--- config.mk ---
export PLATFORM = ihp-sg13g2
export DESIGN_NAME = alu_rr_sched
export DESIGN_NICKNAME = d
export VERILOG_FILES = /design/src/rtl/alu_pkg.sv /design/src/rtl/alu_core.sv /design/src/rtl/alu_rr_sched.sv
export SDC_FILE = /design/constraint.sdc
export NUM_CORES = 1
export LEC_CHECK = 0
export ABC_AREA = 0
export BUFFER_PORTS_ARGS = -buffer_cell sg13g2_buf_1
export CORE_ASPECT_RATIO = 1.1
export CORE_MARGIN = 30
export CORE_UTILIZATION = 25
export CTS_CLUSTER_DIAMETER = 60
export DETAILED_ROUTE_END_ITERATION = 8
export PLACE_DENSITY = 0.44
export SYNTH_ARGS = -nofsm -noshare
export SYNTH_HDL_FRONTEND = slang
export SYNTH_SLANG_ARGS = --single-unit
--- constraint.sdc ---
create_clock -name clk -period 3.5 [get_ports clk]
set_input_delay 0.175 -clock clk [delete_from_list [all_inputs] [get_ports clk]]
set_output_delay 0.175 -clock clk [all_outputs]
set_load 0.02 [all_outputs]
--- src/rtl/alu_pkg.sv ---
// Shared definitions for the round-robin ALU scheduler: opcodes and FSM states.
package alu_pkg;

    localparam logic [3:0] ALU_ADD = 4'd0;
    localparam logic [3:0] ALU_SUB = 4'd1;
    localparam logic [3:0] ALU_AND = 4'd2;
    localparam logic [3:0] ALU_OR  = 4'd3;
    localparam logic [3:0] ALU_NOT = 4'd4;

    typedef enum logic [1:0] {
        IDLE = 2'd0,
        EXEC = 2'd1,
        RESP = 2'd2
    } state_e;

    function automatic logic op_defined(input logic [3:0] op);
        return (op <= ALU_NOT);
    endfunction

endpackage

--- src/rtl/alu_core.sv ---
// Combinational ALU shared by both requesters; undefined opcodes yield zero with err set.
module alu_core #(
    parameter int WIDTH = 8
) (
    input  logic [3:0]       op,
    input  logic [WIDTH-1:0] a,
    input  logic [WIDTH-1:0] b,
    output logic [WIDTH-1:0] y,
    output logic             err
);
    import alu_pkg::*;

    always_comb begin
        y   = '0;
        err = 1'b0;
        case (op)
            ALU_ADD: y = a + b;
            ALU_SUB: y = a - b;
            ALU_AND: y = a & b;
            ALU_OR:  y = a | b;
            ALU_NOT: y = ~a;
            default: err = !op_defined(op);
        endcase
    end

endmodule

--- src/rtl/alu_rr_sched.sv ---
// Two-requester round-robin front end for one shared ALU: arbitrate, latch, execute, respond.
module alu_rr_sched #(
    parameter int WIDTH = 8,
    parameter int CNT_W = 16
) (
    input  logic             clk,
    input  logic             rst_n,
    input  logic             req0_valid,
    output logic             req0_ready,
    input  logic [3:0]       req0_op,
    input  logic [WIDTH-1:0] req0_a,
    input  logic [WIDTH-1:0] req0_b,
    input  logic             req1_valid,
    output logic             req1_ready,
    input  logic [3:0]       req1_op,
    input  logic [WIDTH-1:0] req1_a,
    input  logic [WIDTH-1:0] req1_b,
    output logic             rsp_valid,
    input  logic             rsp_ready,
    output logic             rsp_id,
    output logic [WIDTH-1:0] rsp_data,
    output logic             rsp_err,
    output logic             busy,
    output logic [CNT_W-1:0] op_count
);
    import alu_pkg::*;

    state_e             state_q, state_d;
    logic               last_grant_q, last_grant_d;
    logic [3:0]         op_q, op_d;
    logic [WIDTH-1:0]   a_q, a_d;
    logic [WIDTH-1:0]   b_q, b_d;
    logic               id_q, id_d;
    logic               rsp_valid_q, rsp_valid_d;
    logic               rsp_id_q, rsp_id_d;
    logic [WIDTH-1:0]   rsp_data_q, rsp_data_d;
    logic               rsp_err_q, rsp_err_d;
    logic [CNT_W-1:0]   op_count_q, op_count_d;

    logic               grant0, grant1;
    logic [WIDTH-1:0]   alu_y;
    logic               alu_err;

    alu_core #(
        .WIDTH (WIDTH)
    ) u_alu_core (
        .op  (op_q),
        .a   (a_q),
        .b   (b_q),
        .y   (alu_y),
        .err (alu_err)
    );

    // Under contention the requester that did not win last time gets the grant.
    always_comb begin
        grant0     = req0_valid && (!req1_valid || last_grant_q);
        grant1     = req1_valid && (!req0_valid || !last_grant_q);
        req0_ready = (state_q == IDLE) && grant0;
        req1_ready = (state_q == IDLE) && grant1;
    end

    always_comb begin
        state_d      = state_q;
        last_grant_d = last_grant_q;
        op_d         = op_q;
        a_d          = a_q;
        b_d          = b_q;
        id_d         = id_q;
        rsp_valid_d  = rsp_valid_q;
        rsp_id_d     = rsp_id_q;
        rsp_data_d   = rsp_data_q;
        rsp_err_d    = rsp_err_q;
        op_count_d   = op_count_q;

        case (state_q)
            IDLE: begin
                if (req0_ready && req0_valid) begin
                    op_d         = req0_op;
                    a_d          = req0_a;
                    b_d          = req0_b;
                    id_d         = 1'b0;
                    last_grant_d = 1'b0;
                    state_d      = EXEC;
                end else if (req1_ready && req1_valid) begin
                    op_d         = req1_op;
                    a_d          = req1_a;
                    b_d          = req1_b;
                    id_d         = 1'b1;
                    last_grant_d = 1'b1;
                    state_d      = EXEC;
                end
            end
            EXEC: begin
                rsp_data_d  = alu_y;
                rsp_err_d   = alu_err;
                rsp_id_d    = id_q;
                rsp_valid_d = 1'b1;
                state_d     = RESP;
            end
            RESP: begin
                if (rsp_valid_q && rsp_ready) begin
                    rsp_valid_d = 1'b0;
                    op_count_d  = op_count_q + CNT_W'(1);
                    state_d     = IDLE;
                end
            end
            default: state_d = IDLE;
        endcase
    end

    always_ff @(posedge clk) begin
        if (!rst_n) begin
            state_q      <= IDLE;
            last_grant_q <= 1'b1;
            rsp_valid_q  <= 1'b0;
            rsp_id_q     <= 1'b0;
            rsp_data_q   <= '0;
            rsp_err_q    <= 1'b0;
            op_count_q   <= '0;
        end else begin
            state_q      <= state_d;
            last_grant_q <= last_grant_d;
            rsp_valid_q  <= rsp_valid_d;
            rsp_id_q     <= rsp_id_d;
            rsp_data_q   <= rsp_data_d;
            rsp_err_q    <= rsp_err_d;
            op_count_q   <= op_count_d;
        end
    end

    // Operand latches are only consumed after an acceptance, so they need no reset.
    always_ff @(posedge clk) begin
        op_q <= op_d;
        a_q  <= a_d;
        b_q  <= b_d;
        id_q <= id_d;
    end

    assign rsp_valid = rsp_valid_q;
    assign rsp_id    = rsp_id_q;
    assign rsp_data  = rsp_data_q;
    assign rsp_err   = rsp_err_q;
    assign busy      = (state_q != IDLE);
    assign op_count  = op_count_q;

endmodule
## After elaboration in Yosys (flattened, before gate mapping)

Cells that the tools add are included.

- Register bits: 51
- Word-level logic and storage cells: 65

- $add $sub $neg: 3
- $lt $le $gt $ge: 1
- Equality and inequality tests: 8
- Muxes and demuxes: 16
- Bitwise logic cells: 3
- Reduce and logical (&&, ||, !) cells: 23

Operators by type and width:

| cell | count |
|---|---|
| 8-bit one-hot mux with 5 select lines | 1 |
| 8-bit two-way mux | 4 |
| 16-bit by 1-bit adder with 16-bit output (second input constant) | 1 |
| 8-bit adder | 1 |
| 8-bit AND | 1 |
| 4-bit by 2-bit == test with 1-bit output (second input constant) | 2 |
| 4-bit two-way mux | 2 |
| 8-bit NOT | 1 |
| 8-bit OR | 1 |
| 2-bit AND reduction | 4 |
| 8-bit subtractor | 1 |
| 1-bit logical AND | 7 |
| 2-bit two-way mux | 3 |
| 2-bit one-hot mux with 3 select lines | 1 |
| 2-bit nonzero test | 3 |
| 5-bit OR reduction | 1 |
| 4-bit by 1-bit == test with 1-bit output (second input constant) | 1 |
| 4-bit by 3-bit == test with 1-bit output (second input constant) | 1 |
| 4-bit by 3-bit <= comparator with 1-bit output (second input constant) | 1 |
| 1-bit logical NOT | 4 |
| 4-bit logical NOT | 1 |
| 1-bit two-way mux | 4 |
| 3-bit by 1-bit != test with 1-bit output (second input constant) | 1 |
| 2-bit by 1-bit == test with 1-bit output (second input constant) | 1 |
| 5 further kinds | 6 |

## Logic depth before layout (Yosys ltp)

Gate-level depths: netlist (run 1).

- Depth in word-level cells: 8
- Gate-level depth with buffers: 12
- Gate-level depth less buffers: 9

## By module

A second synthesis (run 1) with hierarchy kept.

- Cell total of the unflattened synthesis: 384
- Area, all modules: 6110.9 sq um

Modules (own cells, without submodules):

| module | times used | cells each | area each (sq um) |
|---|---|---|---|
| alu_rr_sched | 1 | 231 | 4556.0 |
| alu_core | 1 | 153 | 1554.9 |

## Worst setup path before layout (run 1)

Ideal clock, no wire load.

- Path type: reg2reg
- Start: register op_q[3]
- End: register rsp_data_q[6], in the netlist rsp_data[6]
- Library setup time: 135 ps
- Data arrival time: 1549 ps
- Required time: 3365 ps
- Slack: 1816 ps
- Stages on the path, launching flop included: 11
- Cell sequence: dfrbpq_1 buf_4 nor3_2 a22oi_1 xnor2_1 or2_1 nand3b_1 a221oi_1 nor2_1 mux2_1 nor4_2

- Cells in the longest elaborated chain, start to end: 2

RTL lines:

| element | line | RTL |
|---|---|---|
| from (decl) | alu_rr_sched.sv:30 | `logic [3:0] op_q, op_d;` |
| from (signal assigned) | alu_rr_sched.sv:133 | `op_q <= op_d;` |
| 4-bit by 3-bit == test with 1-bit output (tied with other cells) | alu_core.sv:16 | `case (op)` |
| 8-bit one-hot mux with 5 select lines (*) | alu_core.sv:16 |  |
| to (signal assigned) | alu_rr_sched.sv:125 | `rsp_data_q <= rsp_data_d;` |
| to (decl) | alu_rr_sched.sv:36 | `logic [WIDTH-1:0] rsp_data_q, rsp_data_d;` |

Mark *: on every way between the ends. The rest lies on a longest branch, timed or not.
A chain may end at the register's enable or synchronous reset.

## Worst setup path in the final report (run 1)

- Start: register op_q[3]
- End: register rsp_data_q[5], in the netlist rsp_data[5]

The elaborated chain is that of the path after synthesis.

==> impl_metrics.toml, run 1 <==
[clocking]
htree_levels = 3
clkSlewWorstSetupHoldPaths_ns = 0.03
cts_setup_buffers = 0
cts_tree = "done"
numCtsBuffers = 9
cts_sinks = 51
clk_latency_ns = 0.18
clk_root_buffer_cell = "buf_8"
holdBufCountCts = 0
cts_buffer_depth = 2
cts_resized = 0

[place]
portBuffers = 74
gp_congestion = 0.532
post-place-ws_ns = 1.49
hpwl_um = 12700

[hold_path]
min_path_type = "in2reg"
hold_end = "a_q[7]$_DFFE_PP_"
worst_hold_path.num_cells = 3
hp-start = "req0_a[7]"

[routing]
drtAntennaViolNets = 0
vias_per_cell = 5.68
firstDrtPassIters = 4
dr_wl_metal3_um = 7470
drtIter0Drc = 225
routed_wl_um = 15100
post_drt_wl_per_cell_um = 25.3
drt-metal2-wl_um = 7330
top_layer_used = "Metal4"
drc = 0
vias = 3382
dr_wl_metal4_um = 280

[timing]
skew_ns = 0.00358
setup_viol = 0
fin_crit_sh = 0.589
drv_slew = 0
drv_fanout = 0
min_period_ns = 2.06
fin_setup_tns_ns = 0
finalHoldViolations = 0
worst_slack_ns = 1.44
tightest_slew_ns = 0.555
rsz0062_at_grt = "no"
max_freq_ghz = 0.485
relSlewSlack = 0.779

[yosys]
syn_area_mm2 = 0.00631
yosys_warnings = 1
ys_seq_elements = 51
yosysTopAreaCell = "dfrbpq_1"
ys_seq_area_frac = 0.396
syn_avg_cell_area_um2 = 13.8
ys_top_cells_by_area = "dfrbpq_1 (40%), o21ai_1 (8.3%), a21oi_1 (6.8%)"
synth.distinct_cells = 33
syn_inst = 458
synth_top_area_frac = 0.396

[power]
ir_drop_mv = 4.33
p_sw_w = 0.000586
p_int_w = 0.00131
share_comb_of_total_power = 0.314
power_density_mw_per_mm2 = 256
cellLeakagePower_nw = 1120
pwr-share-seq = 0.503
clkPwrFrac = 0.183
switching_share = 0.309

[floorplanning]
die-area_mm2 = 0.0479
coreArea_mm2 = 0.0251
rows = 44
taps = 0
die_w_um = 211
io_pins = 75
start_util = 0.251
dieHeight_um = 227

[worst_setup_path]
reg2reg_depth = 9
r2r-end = "rsp_data[5]$_SDFFE_PN0P_"
required_ns = 3.56
path_class = "reg2reg"
cp_max_fo = 8
r2r-start = "op_q[3]$_DFFE_PP_"
start_kind = "flop"
rrSetupSlack_ns = 1.44
cp-end-kind = "flop"
critPathArrivalTime_ns = 2.12

[run_status]
status = "finished clean"

[grt]
grt_pass1_wl_um = 23300
grt_max_degree = 9
grt_pass1_vias = 3551
grt_usage = 0.0428
antenna_found_initial = 0
grt_overflow = 0

[layout]
n_antenna_cell = 0
final_cell_mix = "buf_1 (108), o21ai_1 (58), dfrbpq_1 (51), tiehi (51), nand2_1 (49)"
mostFrequentLayoutCell = "buf_1"
layout-drive-gt1-share = 0.0252
fin_nets = 637
area_delta_synth_final_pct = 17.5

[flow_run]
drv_cap = 0
## cell families (layout without fill, tap and decap cells)
group / count (synthesis) / after routing / synth area share
XOR/XNOR: 31 / 31 / 0.0713
buffers and inverters: 58 / 145 / 0.0644
AND/OR/NAND/NOR: 196 / 196 / 0.282
other: 1 / 51 / 0.00115
flip-flops: 51 / 51 / 0.396
multiplexers: 2 / 2 / 0.00575
AO/OA/AOI/OAI: 119 / 119 / 0.180
## synth_stat cells
cell type / n
and2_1: 30
or2_1: 4
nand2_2: 2
nor3_2: 2
xor2_1: 11
or4_1: 4
xnor2_1: 20
a221oi_1: 6
nor2_2: 1
buf_2: 3
inv_1: 23
nand3b_1: 8
nor2b_1: 7
and3_1: 5
dfrbpq_1: 51
nand3_1: 15
nand2b_1: 10
nor4_1: 3
a21o_1: 4
nand2_1: 49
buf_1: 29
o21ai_1: 58
mux2_1: 2
nor4_2: 1
and4_1: 2
or3_1: 3
nor3_1: 8
tiehi: 1
buf_4: 3
nand4_1: 10
nor2_1: 32
a21oi_1: 47
a22oi_1: 4
## area by class of cell
cell class              count  area [um2]
clock inverters             5        27.2
flip-flops and latches     51        2500
clock buffers               9         212
repair buffers            108         784
inverters                  23         125
fillers                  1759       17700
tie cells                  51         370
multi-input cells         348        3400
## flip-flops by register name, summed over array words and instances (netlist names)
register      count
op_count         16
a_q               8
id_q              1
last_grant_q      1
rsp_valid         1
state_q           2
rsp_err           1
rsp_data          8
op_q              4
rsp_id            1
b_q               8
## through the flow
stage	util	cell area (um2)	hold WS (ns)	std cells	power, W
6_report	0.295	7420	0.150	595	0.00190
5_1_grt	0.295	7420	0.139	595	0.00202
4_1_cts	0.295	7420	0.135	595	0.00192
3_5_place_dp	0.285	7180	0.311	581	0.00156
3_3_place_gp	0.285	7180	0.312	581	0.00156
2_1_floorplan	-	6670	0.271	508	0.00140
## routing by layer
| metal | track usage | vias to the layer above |
|---|---|---|
| Metal1 | - | 1815 |
| Metal2 | 0.0969 | 1516 |
| Metal3 | 0.0763 | 51 |
| Metal4 | 0 | 0 |
| Metal5 | 0 | - |
## worst max-delay path, stage by stage, from the launching register on
cell and delay (ns):
dfrbpq_1 0.24, or3_1 0.25, o21ai_1 0.12, nand3_1 0.10
a221oi_1 0.49, nand3b_1 0.21, nand2_1 0.09, a221oi_1 0.22
or4_1 0.14, nand3_1 0.07
## worst max-delay path by stage
| stage | startpoint | endpoint | slack [ns] | depth (start not counted) |
|---|---|---|---|---|
| floorplan | op_q[3]$_DFFE_PP_ | rsp_data[6]$_SDFFE_PN0P_ | 1.82 | 10 |
| global placement | op_q[3]$_DFFE_PP_ | rsp_data[6]$_SDFFE_PN0P_ | 1.56 | 9 |
| detailed placement | op_q[3]$_DFFE_PP_ | rsp_data[5]$_SDFFE_PN0P_ | 1.49 | 9 |
| CTS | state_q[0]$_SDFFE_PN0P_ | req1_ready | 1.48 | 8 |
| global route | op_q[3]$_DFFE_PP_ | rsp_data[5]$_SDFFE_PN0P_ | 1.21 | 9 |
| finish | op_q[3]$_DFFE_PP_ | rsp_data[5]$_SDFFE_PN0P_ | 1.44 | 9 |
## power by group through the flow
stage	registers [W]	clock network [W]	logic (W)
6_report	0.000955	0.000347	0.000597
5_1_grt	0.000965	0.000383	0.000674
4_1_cts	0.000956	0.000362	0.000599
3_5_place_dp	0.000964	0	0.000596
3_3_place_gp	0.000962	0	0.000595
2_1_floorplan	0.000932	0	0.000473
Power figures use the tool's default switching activity.
==> inputs of run 2 (changes only) <==
--- a/config.mk
+++ b/config.mk
@@ -5,14 +5,14 @@
 export SDC_FILE = /design/constraint.sdc
 export NUM_CORES = 1
 export LEC_CHECK = 0
-export ABC_AREA = 0
+export ABC_AREA = 1
 export BUFFER_PORTS_ARGS = -buffer_cell sg13g2_buf_1
 export CORE_ASPECT_RATIO = 1.1
 export CORE_MARGIN = 30
 export CORE_UTILIZATION = 25
 export CTS_CLUSTER_DIAMETER = 60
 export DETAILED_ROUTE_END_ITERATION = 8
-export PLACE_DENSITY = 0.44
+export PLACE_DENSITY = 0.45
 export SYNTH_ARGS = -nofsm -noshare
 export SYNTH_HDL_FRONTEND = slang
 export SYNTH_SLANG_ARGS = --single-unit
==> constraint.sdc (replaced) <==
create_clock -name clk -period 1.9 [get_ports clk]
set_input_delay 0.095 -clock clk [delete_from_list [all_inputs] [get_ports clk]]
set_output_delay 0.095 -clock clk [all_outputs]
set_load 0.02 [all_outputs]
==> run 2 against run 1 <==
  * First-iteration DRC count shrank 71%
  * Sequential cell count stayed put
  * Worst setup slack lost 1.3 ns
  * Clock power rose by 82%
  * Synthesized cell count fell by 21%
  * Global-route usage shrank 0.36 points
  * Critical path depth rose by 12
  * Non-clock buffer count decreased by 1
  * Fmax grew 15%
  * Final area decreased by 12%
  * Clock-buffer cell count did not move
==> impl_metrics.toml, run 2 <==
[run_status]
status = "finished clean"

[yosys]
ys_top_cells_by_area = "dfrbpq_1 (48%), o21ai_1 (9.5%), a21oi_1 (7.9%)"
syn_avg_cell_area_um2 = 14.3
synth_ff_type = "dfrbpq_1"
yosys_warnings = 1
yosysMostFrequentCell = "o21ai_1"
yosysTopAreaCell = "dfrbpq_1"
synth.distinct_cells = 26
synth_top_area_frac = 0.483
syn_inst = 363
ys_seq_area_frac = 0.483
ys_seq_elements = 51
synthTopCellsByCount = "o21ai_1 (54), dfrbpq_1 (51), a21oi_1 (45), nor2_1 (45), nand2_1 (44)"
syn_area_mm2 = 0.00517

[routing]
vias = 2638
drtAntennaViolNets = 0
routed_wl_um = 11700
vias_per_cell = 5.05
firstDrtPassIters = 4
drc = 0
drtIter0Drc = 65
post_drt_wl_per_cell_um = 22.4

[power]
cellLeakagePower_nw = 861
p_total_w = 0.00343
switching_share = 0.288
share_comb_of_total_power = 0.283
power_density_mw_per_mm2 = 528
clkPwrFrac = 0.184
ir_drop_mv = 3.42
p_int_w = 0.00244
p_sw_w = 0.000988
pwr-share-seq = 0.533

[timing]
min_period_ns = 1.80
finalHoldViolations = 0
timing.hold.ws_ns = 0.125
rsz0062_at_grt = "yes"
tightest_slew_ns = 0.332
drv_fanout = 0
fin_crit_sh = 0.947
drv_slew = 0
relSlewSlack = 0.867
setup_viol = 0
max_freq_ghz = 0.556
worst_slack_ns = 0.100
skew_ns = 0.00215

[worst_setup_path]
crit_slowest_cell = "dfrbpq_2"
crit_chain = "inv_4 -> nand4_1 -> nor2_2 -> nand2_2 -> inv_2 -> nand2_2 -> nor2b_2 -> nand2_2 -> nor2b_2 -> nand2_2 -> nor2b_2 -> nand2_2 -> nor2b_2 -> nand2_2 -> nor2b_2 -> nand2_2 -> nor2b_2 -> nand2_2 -> inv_2 -> nor2_2 -> nor3_2"
required_ns = 1.95
path_class = "reg2reg"
cp-end-kind = "flop"
rrSetupSlack_ns = 0.10
start_kind = "flop"
cp_slowest_stage_delay_ns = 0.19
critPathArrivalTime_ns = 1.85
cp_max_fo = 3
crit_top_cell = "nand2_2"

[clocking]
clk_root_buffer_cell = "buf_8"
clk_latency_ns = 0.18
cts_tree = "done"
holdBufCountCts = 0
cts_buffer_depth = 2
clkSlewWorstSetupHoldPaths_ns = 0.03
cts_sinks = 51
numCtsBuffers = 9
htree_levels = 3

[floorplanning]
rows = 39
die-area_mm2 = 0.0416
coreArea_mm2 = 0.0202
start_util = 0.257
taps = 0
dieHeight_um = 211
io_pins = 75
die_w_um = 197

[place]
gp_congestion = 0.550
dp.cells = 499
hpwl_um = 9940
portBuffers = 74
post-place-ws_ns = 0.0818

[layout]
mostFrequentLayoutCell = "buf_1"
fin_nets = 564
n_antenna_cell = 0
final_cell_mix = "buf_1 (105), o21ai_1 (54), tiehi (51)"
layout-drive-gt1-share = 0.0690
stdcell_count = 522
utilization = 0.322
area_delta_synth_final_pct = 25.5
largest_reg_flops = 16

[grt]
grt_pass1_vias = 2865
antenna_found_initial = 0
grt_usage = 0.0392
grt_overflow = 0
grt_max_degree = 9
grt_pass1_wl_um = 18300

[hold_path]
min_path_type = "in2reg"

[flow_run]
drv_cap = 0
## run 2: cell count changes after synthesis, sizes merged, moves of 9 or more
cell	change
and2	-28
buf	-23
inv	+16
nor2	+14
xor2	-10
xnor2	-9
## run 2: power by group through the flow
stage          clock network [W]  logic, W  registers (W)
3_3_place_gp                   0  0.000931        0.00184
2_1_floorplan                  0  0.000653        0.00183
6_report                0.000631  0.000970        0.00183
5_1_grt                 0.000709   0.00113        0.00186
3_5_place_dp                   0  0.000938        0.00185
4_1_cts                 0.000668  0.000941        0.00183
## run 2: final cells by class
type                            instances  area, um2
Timing Repair Buffer                  107        786
Fill cell                            1426      13700
Clock inverter                          5       27.2
Inverter                               39        221
Tie cell                               51        370
Clock buffer                            9        212
Multi-Input combinational cell        260       2380
Sequential cell                        51       2500
## run 2: kinds of logic (layout without fill, tap and decap cells)
kind of cell | Yosys count | in the layout | synth area share
other | 1 | 51 | 0.00140
and+or+nand+nor | 140 | 140 | 0.225
AOI/OAI and AO/OA | 108 | 108 | 0.197
xor gates and xnor gates | 12 | 12 | 0.0337
buffers and inverters | 51 | 160 | 0.0600
DFF | 51 | 51 | 0.483
## run 2: path summary, 6_finish.rpt
kind,from,to,cells after the start
setup / recovery,state_q[0]$_SDFFE_PN0P_,op_count[15]$_SDFFE_PN0P_,21
hold / removal,req1_b[3],b_q[3]$_DFFE_PP_,3
setup reg to reg,state_q[0]$_SDFFE_PN0P_,op_count[15]$_SDFFE_PN0P_,21
hold reg to reg,a_q[1]$_DFFE_PP_,a_q[1]$_DFFE_PP_,2
## run 2: worst max-delay path: cells and delay by family, from the launching register on
kind                   cells  cell delay, ns
buffers and inverters      3            0.11
DFF                        1            0.19
and+or+nand+nor           18            1.39
## run 2: timing repair
item	4_1_cts	5_1_grt
endpoints found under the setup margin	0	3
resized for setup	0	6
setup buffers	0	9
## run 2: stage by stage
step / area (um2) / setup TNS, ns
floorplan: 5540 / 0
global placement: 6160 / 0
detailed placement: 6160 / 0
CTS: 6400 / 0
global route: 6490 / -0.0892
finish: 6490 / 0
## run 2: per-layer routing
metal | share of wire | routed length, um | GRT usage | up-vias
Metal5 | 0 | 0 | 0 | -
Metal4 | 0.0036 | 42 | 0 | 0
Metal3 | 0.53 | 6230 | 0.0756 | 13
Metal2 | 0.46 | 5430 | 0.0816 | 1110
Metal1 | - | - | - | 1515
==> inputs of run 3 (changes only) <==
--- a/config.mk
+++ b/config.mk
@@ -7,7 +7,7 @@
 export LEC_CHECK = 0
 export ABC_AREA = 1
 export BUFFER_PORTS_ARGS = -buffer_cell sg13g2_buf_1
-export CORE_ASPECT_RATIO = 1.1
+export CORE_ASPECT_RATIO = 1.2
 export CORE_MARGIN = 30
 export CORE_UTILIZATION = 25
 export CTS_CLUSTER_DIAMETER = 60
==> run 3 against run 2 <==
  * Via count up 0.30%
  * Combinational power down 1%
  * Critical path depth did not move
  * Final area increased by 0.75%
  * Cell count increased by 1.3%
  * Clock-buffer cell count did not move
  * Largest power group unchanged
==> impl_metrics.toml, run 3 (synthesized netlist as in run 2, its figures left out) <==
[run_status]
status = "finished clean"

[timing]
setup_viol = 0
fin_crit_sh = 0.939
rsz0062_at_grt = "yes"
worst_slack_ns = 0.117
drv_slew = 0
max_freq_ghz = 0.561
finalHoldViolations = 0
relSlewSlack = 0.870
drv_fanout = 0
skew_ns = 0.00211
tightest_slew_ns = 0.326
timing.hold.ws_ns = 0.127
min_period_ns = 1.78

[worst_setup_path]
cp_max_fo = 3
critical_path.startpoint = "state_q[0]$_SDFFE_PN0P_"
r2r-start = "state_q[0]$_SDFFE_PN0P_"
cp-end-kind = "flop"
start_kind = "flop"
crit_slowest_cell = "dfrbpq_2"
crit_top_cell = "nand2_2"
path_class = "reg2reg"
reg2reg_depth = 21
cp-endpoint = "op_count[15]$_SDFFE_PN0P_"
crit_chain = "inv_4 -> nand4_1 -> nor2_2 -> nand2_2 -> inv_2 -> nand2_2 -> nor2b_2 -> nand2_2 -> nor2b_2 -> nand2_2 -> nor2b_2 -> nand2_2 -> nor2b_2 -> nand2_2 -> nor2b_2 -> nand2_2 -> nor2b_2 -> nand2_2 -> inv_2 -> nor2_2 -> nor3_2"
r2r-end = "op_count[15]$_SDFFE_PN0P_"
required_ns = 1.95
cp_slowest_stage_delay_ns = 0.19
critPathArrivalTime_ns = 1.83
rrSetupSlack_ns = 0.12

[clocking]
cts_sinks = 51
clk_latency_ns = 0.17
clk_root_buffer_cell = "buf_8"
cts_buffer_depth = 2
clkSlewWorstSetupHoldPaths_ns = 0.03
htree_levels = 3
cts_tree = "done"
holdBufCountCts = 0
numCtsBuffers = 9

[place]
post-place-ws_ns = 0.114
post_dp_cell_area_mm2 = 0.00617
dp.cells = 500
portBuffers = 74
gp_congestion = 0.536
hpwl_um = 9860

[floorplanning]
io_pins = 75
start_util = 0.255
rows = 41
die-area_mm2 = 0.0416
die_w_um = 191
dieHeight_um = 218
coreArea_mm2 = 0.0203
taps = 0

[routing]
vias = 2646
drc = 0
vias_per_cell = 5.00
firstDrtPassIters = 4
dr_wl_metal4_um = 49
post_drt_wl_per_cell_um = 22.0
dr_wl_metal3_um = 6080
drtAntennaViolNets = 0
drtIter0Drc = 73
routed_wl_um = 11600
drt-metal2-wl_um = 5520

[power]
cellLeakagePower_nw = 872
ir_drop_mv = 5.19
p_sw_w = 0.000977
p_int_w = 0.00243
clkPwrFrac = 0.184
share_comb_of_total_power = 0.281
power_density_mw_per_mm2 = 521
p_total_w = 0.00341
switching_share = 0.287
pwr-share-seq = 0.535

[layout]
n_antenna_cell = 0
fin_nets = 571
final_cell_mix = "buf_1 (113), o21ai_1 (54), tiehi (51)"
largest_reg_flops = 16
stdcell_count = 529
layout-drive-gt1-share = 0.0662
mostFrequentLayoutCell = "buf_1"
area_delta_synth_final_pct = 26.4
fin_area_mm2 = 0.00654

[grt]
grt_max_degree = 9
grt_pass1_wl_um = 17800
grt_overflow = 0
antenna_found_initial = 0
grt_usage = 0.0381
grt_pass1_vias = 2793

[hold_path]
min_path_type = "in2reg"

[flow_run]
drv_cap = 0
## run 3: cell types whose count changed in the layout (fill, tap and decap cells not counted)
cell,delta
buf_1,+8
buf_2,-1
nor2_1,+1
nor2_2,-1
nor2b_1,-1
nor2b_2,+1
## run 3: power groups by stage
| stage | Combinational, W | Sequential (W) | Clock [W] |
|---|---|---|---|
| 4_1_cts | 0.000943 | 0.00183 | 0.000660 |
| 2_1_floorplan | 0.000653 | 0.00183 | 0 |
| 3_3_place_gp | 0.000936 | 0.00184 | 0 |
| 5_1_grt | 0.00111 | 0.00184 | 0.000694 |
| 6_report | 0.000957 | 0.00182 | 0.000626 |
| 3_5_place_dp | 0.000939 | 0.00184 | 0 |
## run 3: layout make-up
cell class | instances | area (um2)
clock buffer | 9 | 212
clock inverter | 5 | 27.2
fill | 1415 | 13800
inverter | 39 | 221
multi-input combinational | 260 | 2380
sequential | 51 | 2500
tie | 51 | 370
timing repair buffer | 114 | 835
## run 3: stage by stage
step	utilization	setup TNS [ns]
detailed placement	0.304	0
global placement	0.304	0
CTS	0.316	0
floorplan	-	0
finish	0.322	0
global route	0.322	-0.0511
## run 3: worst min-delay path by stage
stage,start,endpoint,slack (ns),cells after the start
after floorplan,rst_n,rsp_data[0]$_SDFFE_PN0P_,0.18,2
after global placement,op_q[3]$_DFFE_PP_,op_q[3]$_DFFE_PP_,0.30,2
after detailed placement,a_q[1]$_DFFE_PP_,a_q[1]$_DFFE_PP_,0.30,2
after CTS,req0_op[3],op_q[3]$_DFFE_PP_,0.11,3
after global routing,req0_op[3],op_q[3]$_DFFE_PP_,0.12,3
final,req0_op[3],op_q[3]$_DFFE_PP_,0.13,3
## run 3: critical path, delay by kind of cell, from the launching register on
| family | cells | cell delay (ns) |
|---|---|---|
| buffers and inverters | 3 | 0.11 |
| DFF | 1 | 0.19 |
| and+or+nand+nor | 18 | 1.36 |
## run 3: metal layers
layer	part of all wire	vias up	GRT usage
Metal1	-	1519	-
Metal2	0.47	1113	0.0793
Metal3	0.52	14	0.0733
Metal4	0.0042	0	0
Metal5	0	-	0
## run 3: what timing repair did
| item | in CTS | in global routing |
|---|---|---|
| endpoints found under the setup margin | 0 | 3 |
| setup buffers | 0 | 15 |
| gates resized for setup | 0 | 5 |
